`src/rtl/reg_pkg.sv`:
```
// Shared types for the universal register: operation modes and a small decode helper.
package reg_pkg;

   localparam int MODE_W = 3;

   typedef enum logic [MODE_W-1:0] {
      HOLD = 3'd0,
      LOAD = 3'd1,
      SHL  = 3'd2,
      SHR  = 3'd3,
      ROL  = 3'd4,
      ROR  = 3'd5,
      CLR  = 3'd6,
      INV  = 3'd7
   } mode_t;

   // Shifts and rotates in either direction all advance the word counter.
   function automatic logic is_shift(input mode_t m);
      return (m == SHL) || (m == SHR) || (m == ROL) || (m == ROR);
   endfunction

   function automatic logic is_restart(input mode_t m);
      return (m == LOAD) || (m == CLR);
   endfunction

endpackage

```
`src/rtl/mod_counter.sv`:
```
// Modulo-MOD event counter with a registered one-cycle wrap pulse.
module mod_counter #(
   parameter int MOD = 8,
   parameter int CW  = (MOD > 1) ? $clog2(MOD) : 1
) (
   input  logic          clk,
   input  logic          rst,
   input  logic          clr,
   input  logic          inc,
   output logic [CW-1:0] cnt,
   output logic          wrap
);

   localparam logic [CW-1:0] LAST = CW'(MOD - 1);

   logic [CW-1:0] cnt_reg;
   logic [CW-1:0] cnt_next;
   logic          wrap_reg;
   logic          wrap_next;

   // Wrap at MOD-1 explicitly so non-power-of-two moduli do not run to 2^CW-1.
   always_comb begin
      cnt_next  = cnt_reg;
      wrap_next = 1'b0;
      if (clr) begin
         cnt_next = '0;
      end else if (inc) begin
         if (cnt_reg == LAST) begin
            cnt_next  = '0;
            wrap_next = 1'b1;
         end else begin
            cnt_next = cnt_reg + 1'b1;
         end
      end
   end

   always_ff @(posedge clk) begin
      if (rst) begin
         cnt_reg  <= '0;
         wrap_reg <= 1'b0;
      end else begin
         cnt_reg  <= cnt_next;
         wrap_reg <= wrap_next;
      end
   end

   assign cnt  = cnt_reg;
   assign wrap = wrap_reg;

endmodule

```
`src/rtl/reg_univ_n.sv`:
```
// WIDTH-bit universal register: load, shift/rotate both ways, clear, invert,
// with a shift counter that pulses word_done after every WIDTH shifts.
module reg_univ_n
   import reg_pkg::*;
#(
   parameter int               WIDTH   = 8,
   parameter logic [WIDTH-1:0] RST_VAL = '0
) (
   input  logic                     clk,
   input  logic                     rst,
   input  logic                     en,
   input  mode_t                    mode,
   input  logic [WIDTH-1:0]         d,
   input  logic                     sin_l,
   input  logic                     sin_r,
   output logic [WIDTH-1:0]         q,
   output logic                     sout_l,
   output logic                     sout_r,
   output logic [$clog2(WIDTH)-1:0] shift_cnt,
   output logic                     word_done
);

   localparam int CW = $clog2(WIDTH);

   generate
      if (WIDTH < 2) begin : g_bad_width
         $error("reg_univ_n: WIDTH must be >= 2");
      end
   endgenerate

   logic [WIDTH-1:0] q_reg;
   logic [WIDTH-1:0] q_next;
   logic [WIDTH-1:0] shl_v;
   logic [WIDTH-1:0] shr_v;
   logic [WIDTH-1:0] rol_v;
   logic [WIDTH-1:0] ror_v;

   // Per-bit neighbour selection; the edge bits take the serial input or the wrapped bit.
   genvar gi;
   generate
      for (gi = 0; gi < WIDTH; gi++) begin : g_bit
         if (gi == 0) begin : g_lsb
            assign shl_v[gi] = sin_r;
            assign rol_v[gi] = q_reg[WIDTH-1];
         end else begin : g_up
            assign shl_v[gi] = q_reg[gi-1];
            assign rol_v[gi] = q_reg[gi-1];
         end
         if (gi == WIDTH-1) begin : g_msb
            assign shr_v[gi] = sin_l;
            assign ror_v[gi] = q_reg[0];
         end else begin : g_dn
            assign shr_v[gi] = q_reg[gi+1];
            assign ror_v[gi] = q_reg[gi+1];
         end
      end
   endgenerate

   always_comb begin
      q_next = q_reg;
      if (en) begin
         case (mode)
            HOLD:    q_next = q_reg;
            LOAD:    q_next = d;
            SHL:     q_next = shl_v;
            SHR:     q_next = shr_v;
            ROL:     q_next = rol_v;
            ROR:     q_next = ror_v;
            CLR:     q_next = '0;
            INV:     q_next = ~q_reg;
            default: q_next = q_reg;
         endcase
      end
   end

   always_ff @(posedge clk) begin
      if (rst) begin
         q_reg <= RST_VAL;
      end else begin
         q_reg <= q_next;
      end
   end

   logic cnt_clr;
   logic cnt_inc;

   assign cnt_clr = en && is_restart(mode);
   assign cnt_inc = en && is_shift(mode);

   mod_counter #(
      .MOD (WIDTH),
      .CW  (CW)
   ) u_cnt (
      .clk  (clk),
      .rst  (rst),
      .clr  (cnt_clr),
      .inc  (cnt_inc),
      .cnt  (shift_cnt),
      .wrap (word_done)
   );

   assign q      = q_reg;
   assign sout_l = q_reg[WIDTH-1];
   assign sout_r = q_reg[0];

endmodule
```
`config.mk`:
```
export PLATFORM = asap7
export DESIGN_NAME = reg_univ_n
export DESIGN_NICKNAME = d
export VERILOG_FILES = /design/src/rtl/reg_pkg.sv /design/src/rtl/mod_counter.sv /design/src/rtl/reg_univ_n.sv
export SDC_FILE = /design/constraint.sdc
export NUM_CORES = 1
export LEC_CHECK = 0
export ABC_CLOCK_PERIOD_IN_PS = 551
export BUFFER_PORTS_ARGS = -buffer_cell BUFx2_ASAP7_75t_R
export CAP_MARGIN = 10
export CELL_PAD_IN_SITES_DETAIL_PLACEMENT = 1
export CELL_PAD_IN_SITES_GLOBAL_PLACEMENT = 2
export CORE_AREA = 1 1 7.5 7.7
export CORNER = TC
export DETAILED_ROUTE_END_ITERATION = 8
export DIE_AREA = 0 0 8.5 8.7
export GPL_TIMING_DRIVEN = 0
export PLACE_DENSITY_LB_ADDON = 0.1
export SLEW_MARGIN = 20
export SYNTH_ARGS = -nofsm -noshare
export SYNTH_HDL_FRONTEND = slang
export SYNTH_HIERARCHICAL = 1
export SYNTH_MINIMUM_KEEP_SIZE = 0
export SYNTH_SLANG_ARGS = --single-unit
```
`constraint.sdc`:
```
# times in ps, capacitances in fF
create_clock -name clk -period 551 [get_ports clk]
set_clock_uncertainty 5 [all_clocks]
set_input_delay 55.1 -clock clk [delete_from_list [all_inputs] [get_ports clk]]
set_output_delay 55.1 -clock clk [all_outputs]
set_load 5 [all_outputs]
```
==> impl_metrics.env, run 1 <==
export IMPL_syn_cell_area_um2=13.55
export IMPL_min_delay_path_class="input pin to flip-flop"
export IMPL_power_leakage_nw=13.78
export IMPL_drive_gt1_share_pct=47.92
export IMPL_first_iter_violations=4
export IMPL_fillerInstances=284
export IMPL_cp_max_fo=4
export IMPL_worstPathCellList="INVx1, BUFx2, BUFx2"
export IMPL_fmax_mhz=4138
export IMPL_synth_distinct_cells=32
export IMPL_yosysWarningCount=33
export IMPL_setup_violations=0
export IMPL_avgSynthCellArea_um2=0.1199
export IMPL_p_int_mw=0.04864
export IMPL_numCtsBuffers=3
export IMPL_netlist_instances=113
export IMPL_power_density_nw_per_um2=4347
export IMPL_setup_worst_path_end_class="output pin"
export IMPL_period_minus_slack_ps=241.7
export IMPL_core_um2=41.64
export IMPL_grt_usage_pct=5.775
export IMPL_maxCapViolCount=0
export IMPL_clk_latency_ps=42
export IMPL_synth_adder_area_share_pct=0
export IMPL_slew_limit_headroom_pct=84.00
export IMPL_synth_xor_area_share_pct=2.368
export IMPL_dr_pass1_iters=3
export IMPL_drc_errors=0
export IMPL_start_util_pct=32.53
export IMPL_post_cts_setup_buffers=0
export IMPL_grt_max_degree=11
export IMPL_synth_simple_area_share_pct=22.17
export IMPL_die_h_um=8.700
export IMPL_cp_arrival_ps=182
export IMPL_critPathMaxStageDelay_ps=63
export IMPL_worstMarginPinSlew_ps=51.19
export IMPL_startpoint_type="flip-flop"
export IMPL_cts_max_level=1
export IMPL_drv_slew=0
export IMPL_antennaDiodeCount=0
export IMPL_grt_first_pass_wirelength_um=535
export IMPL_overflow=0
export IMPL_ios=30
export IMPL_syn_to_final_growth_pct=27.34
export IMPL_hold_viol_final=0
export IMPL_synth_compound_area_share_pct=36.38
export IMPL_cts_buffer_depth=2
export IMPL_cts_hold_buf=0
export IMPL_place_port_buffers=27
export IMPL_synth_comb_area_leader="compound AO/OA/AOI/OAI gates"
export IMPL_crit_slowest_cell="DFFHQNx1"
export IMPL_cts_tree="done"
export IMPL_dp_hpwl_um=248.4
export IMPL_path_delay_family="buffers and inverters"
export IMPL_largest_reg_flops=8
export IMPL_pwr_share_comb_pct=35.6
export IMPL_cts_clk_slew_worst_paths_ps=25
export IMPL_synth_nets=129
export IMPL_cts_resized_gates=0
export IMPL_fp_dieW_um=8.500
export IMPL_criticalPathCategory="flip-flop to output pin"
export IMPL_cp_common_cell="BUFx2"
export IMPL_postRouteAntennaNets=0
export IMPL_switching_power_mw=0.02632
export IMPL_grt_setup_unrepaired="no"
export IMPL_p_clk_share_pct=24.3
export IMPL_crit_buf_inv=3
export IMPL_status="finished clean"
export IMPL_setup_tns_ps=0
export IMPL_num_vias=1092
export IMPL_switching_share_pct=35.10
export IMPL_ys_seq_area_share_pct=25.83
export IMPL_ys_ff_latch=12
export IMPL_wire_per_inst_um=1.651
export IMPL_report_power_total_mw=0.07498
export IMPL_crit_required_ps=491
export IMPL_die_area_um2=73.95
export IMPL_gp_congestion=0.4858
export IMPL_fin_crit_sh_pct=43.86
export IMPL_vias_per_cell=5.688
export IMPL_cts_root_buffer="BUFx2"
export IMPL_pwr_share_seq_pct=40.0
export IMPL_clkSinkCount=12
export IMPL_nets=161
export IMPL_ir_drop_v=0.0007979
export IMPL_wirelength_um=317
export IMPL_grt_pass1_vias=1205
export IMPL_rows=24
==> cell type report <==
type / instances / area [um2] / share of cell area, %
inverters: 18 / 0.8748 / 5.072
repair buffers: 27 / 1.968 / 11.41
flip-flops and latches: 12 / 3.499 / 20.29
clock buffers: 4 / 0.3353 / 1.944
well taps: 48 / 1.400 / 8.115
multi-input cells: 73 / 8.252 / 47.84
plain buffers: 10 / 0.9185 / 5.325
==> layer usage <==
layer / global-route usage, % / wire [um] / vias to the layer above
M7: 0 / 0 / -
M6: 0 / 0 / 0
M5: 2.028 / 18 / 0
M4: 2.564 / 21 / 21
M3: 11.44 / 151 / 45
M2: 12.08 / 126 / 573
M1: - / - / 453
==> Yosys cell counts <==
master / instances / area share [%]
AND2x2: 7 / 4.5
AND3x1: 11 / 7.1
AND4x2: 1 / 0.86
AND5x1: 1 / 0.86
AO21x1: 8 / 5.2
AO21x2: 1 / 0.75
AO221x1: 2 / 2.2
AO32x1: 2 / 1.7
AOI211x1: 1 / 1.3
AOI21x1: 7 / 6.0
AOI221x1: 4 / 6.0
AOI22x1: 1 / 1.1
BUFx2: 5 / 2.7
BUFx3: 3 / 1.9
BUFx6f: 2 / 2.2
DFFHQNx1: 12 / 26
INVx1: 15 / 4.8
INVx2: 1 / 0.43
INVx3: 1 / 0.54
INVx4: 1 / 0.65
NAND2x1: 3 / 1.9
NOR2x1: 2 / 1.3
NOR2x2: 2 / 2.2
OA211x2: 3 / 2.6
OA21x2: 5 / 3.8
OA31x2: 2 / 3.2
OAI21x1: 3 / 2.6
OR2x2: 1 / 0.65
OR2x4: 1 / 0.86
OR3x1: 3 / 1.9
XNOR2x2: 1 / 1.2
XOR2x2: 1 / 1.2
==> worst paths after layout <==
path | startpoint | endpoint | slack (ps) | cells past startpoint
hold / removal | rst | u_cnt/cnt[1]$_SDFFE_PP0P_ | 38 | 3
setup reg to reg | q[7]$_SDFFE_PP0P_ | q[0]$_SDFFE_PP0P_ | 369 | 4
hold reg to reg | q[3]$_SDFFE_PP0P_ | q[3]$_SDFFE_PP0P_ | 62 | 1
setup / recovery | q[0]$_SDFFE_PP0P_ | q[0] | 309 | 3
==> worst reg2reg max path, stage by stage (launching register included) <==
cell and delay (ps):
DFFHQNx1 63, INVx1 25, AND3x1 30, OA21x2 23, OA31x2 26
==> power by group through the flow <==
stage               Combinational [mW]  Clock [mW]  Sequential, mW
floorplan                       0.0208           0          0.0309
global route                    0.0281      0.0196          0.0302
finish                          0.0267      0.0182          0.0300
detailed placement              0.0270           0          0.0311
CTS                             0.0271      0.0185          0.0301
global placement                0.0269           0          0.0311
==> logic make-up after synthesis <==
logic type	Yosys count
AOI/OAI and AO/OA	39
buffers and inverters	28
xor gates and xnor gates	2
DFF	12
and+or+nand+nor	32
==> through the flow <==
| stage | instances | util, % | cell area (um2) | hold WS, ps | setup slack, ps |
|---|---|---|---|---|---|
| global route | 192 | 41.42 | 17.25 | 36.27 | 299.9 |
| global placement | 188 | 40.62 | 16.91 | 62.80 | 278.1 |
| detailed placement | 188 | 40.62 | 16.91 | 62.25 | 278.0 |
| CTS | 192 | 41.42 | 17.25 | 36.86 | 307.1 |
| floorplan | 113 | - | 13.54 | 59.02 | 300.3 |
| finish | 192 | 41.42 | 17.25 | 37.90 | 309.3 |
==> placed cells by master (no fill, tap or decap) <==
master	count
BUFx6f	2
AO221x1	2
OA31x2	2
AND4x2	1
OR2x2	1
OA211x2	3
AOI21x1	7
BUFx3	3
NOR2x2	2
DFFHQNx1	12
AO32x1	2
INVx3	1
OR2x4	1
AND2x2	7
AND3x1	11
AO21x1	8
INVx1	15
BUFx2	35
NAND2x1	3
AOI221x1	4
INVx2	1
AO21x2	1
AOI211x1	1
XOR2x2	1
AND5x1	1
BUFx4f	1
OAI21x1	3
OR3x1	3
XNOR2x2	1
AOI22x1	1
OA21x2	5
NOR2x1	2
INVx4	1
Power figures use the tool's default switching activity.
==> run 2, diff against run 1 <==
- ABC_CLOCK_PERIOD_IN_PS: 551 -> 215
- CORE_AREA: 1 1 7.5 7.7 -> 1 1 8 8.2
- DIE_AREA: 0 0 8.5 8.7 -> 0 0 9 9.2
- clock period: 551 -> 215 ps (I/O delays scaled with it)
==> impl_metrics.env, run 2 (synthesis results as in run 1) <==
export IMPL_status="finished clean"
export IMPL_reg2reg_from="q[0]$_SDFFE_PP0P_"
export IMPL_cts_buffer_depth=2
export IMPL_rrSetupSlack_ps=36
export IMPL_min_delay_path_class="input pin to flip-flop"
export IMPL_crit_required_ps=189
export IMPL_drv_slew=0
export IMPL_wire_per_inst_um=1.730
export IMPL_grt_first_pass_wirelength_um=549
export IMPL_fp_dieW_um=9
export IMPL_cts_root_buffer="BUFx2"
export IMPL_die_h_um=9.200
export IMPL_cp_arrival_ps=180
export IMPL_drc_errors=0
export IMPL_hold_path_cell_count=3
export IMPL_ir_drop_v=0.002000
export IMPL_worstMarginPinSlew_ps=53.74
export IMPL_slew_limit_headroom_pct=83.21
export IMPL_worstReg2RegEnd="q[1]$_SDFFE_PP0P_"
export IMPL_cts_clk_slew_worst_paths_ps=25
export IMPL_num_vias=1124
export IMPL_numCtsBuffers=3
export IMPL_layout_commonest_cell="BUFx2"
export IMPL_cts_hold_buf=0
export IMPL_ios=30
export IMPL_grt_setup_unrepaired="no"
export IMPL_grt_pass1_vias=1188
export IMPL_r2r_cells=4
export IMPL_final_cell_mix="BUFx2 (35), INVx1 (14), DFFHQNx1 (12)"
export IMPL_fin_crit_sh_pct=96.21
export IMPL_maxCapViolCount=0
export IMPL_fmax_mhz=4834
export IMPL_postRouteAntennaNets=0
export IMPL_setup_worst_path_end_class="output pin"
export IMPL_wirelength_um=339
export IMPL_criticalPathCategory="flip-flop to output pin"
export IMPL_grt_max_degree=11
export IMPL_rows=26
export IMPL_power_leakage_nw=13.85
export IMPL_vias_per_cell=5.735
export IMPL_cp_max_fo=4
export IMPL_start_util_pct=27.70
export IMPL_antennaDiodeCount=0
export IMPL_place_port_buffers=27
export IMPL_syn_to_final_growth_pct=28.52
export IMPL_setup_tns_ps=0
export IMPL_largest_reg_flops=8
export IMPL_grt_usage_pct=5.278
export IMPL_power_density_nw_per_um2=11120
export IMPL_whs_endpoint="u_cnt/cnt[1]$_SDFFE_PP0P_"
export IMPL_gp_congestion=0.5209
export IMPL_dr_pass1_iters=3
export IMPL_cts_max_level=1
export IMPL_overflow=0
export IMPL_core_um2=48.90
export IMPL_die_area_um2=82.80
export IMPL_first_iter_violations=17
export IMPL_clk_latency_ps=42
export IMPL_hold_viol_final=0
export IMPL_startpoint_type="flip-flop"
export IMPL_period_minus_slack_ps=206.9
export IMPL_clkSinkCount=12
export IMPL_setup_violations=0
export IMPL_dp_hpwl_um=256.6
export IMPL_min_delay_start="rst"
export IMPL_fillerInstances=318
export IMPL_drive_gt1_share_pct=48.61
export IMPL_placed_cell_area_um2=17.06
export IMPL_design_area_um2=17.41
export IMPL_nets=161
export IMPL_cts_tree="done"
[run 2: changes by cell type in the layout (fill, tap and decap cells not counted)]
| cell | previous run | this run |
|---|---|---|
| BUFx3 | 3 | 2 |
| BUFx4f | 1 | 2 |
| INVx1 | 15 | 14 |
| INVx2 | 1 | 2 |
[run 2: worst max path at each step]
stage | end | slack [ps] | startpoint | cells after the start
finish | q[0] | 8 | q[0]$_SDFFE_PP0P_ | 3
global route | q[0] | 0.1 | q[0]$_SDFFE_PP0P_ | 3
floorplan | u_cnt/wrap$_SDFF_PP0_ | 0.5 | mode[2] | 8
detailed placement | u_cnt/wrap$_SDFF_PP0_ | -24 | mode[0] | 8
global placement | u_cnt/wrap$_SDFF_PP0_ | -25 | mode[0] | 8
CTS | q[0] | 5 | q[0]$_SDFFE_PP0P_ | 3
[run 2: cell type report]
class	count	area, um2	area share [%]
inverter	18	0.8894	5.109
clock buffer	4	0.3353	1.926
sequential	12	3.499	20.10
tap	52	1.516	8.710
multi-input combinational	73	8.252	47.40
buffer	10	0.9477	5.444
timing repair buffer	27	1.968	11.31
[run 2: worst max-delay path: stages (launching register included)]
cell      delay [ps]
DFFHQNx1          63
INVx1             25
BUFx2             23
BUFx2             26
[run 2: metrics by stage]
step           utilization [%]  total power [mW]  hold WS [ps]  cells  worst slack [ps]
3_5_place_dp             34.88            0.1495         53.23    192            -24.37
2_1_floorplan                -            0.1325         29.54    113            0.4965
5_1_grt                  35.60            0.2007         3.108    196            0.1316
6_report                 35.60            0.1936         4.578    196             8.149
3_3_place_gp             34.88            0.1490         52.79    192            -25.08
4_1_cts                  35.57            0.1958         2.732    196             5.012
[run 2: power by group]
part	internal, mW	switching (mW)	total, mW
sequential	0.0717	0.00537	0.0770
combinational	0.0304	0.0388	0.0691
clock	0.0228	0.0246	0.0474
[run 2: layer usage]
layer | track usage [%] | vias to the layer above | wire (um)
M7 | 0 | - | 0
M6 | 0 | 0 | 0
M5 | 1.778 | 0 | 17
M4 | 2.653 | 20 | 25
M3 | 10.25 | 51 | 161
M2 | 11.10 | 600 | 135
M1 | - | 453 | -
[run 2: repair_timing]
action                     4_1_cts  5_1_grt
setup endpoints to repair        0        1
resized for setup                0        1
setup buffers                    0        0
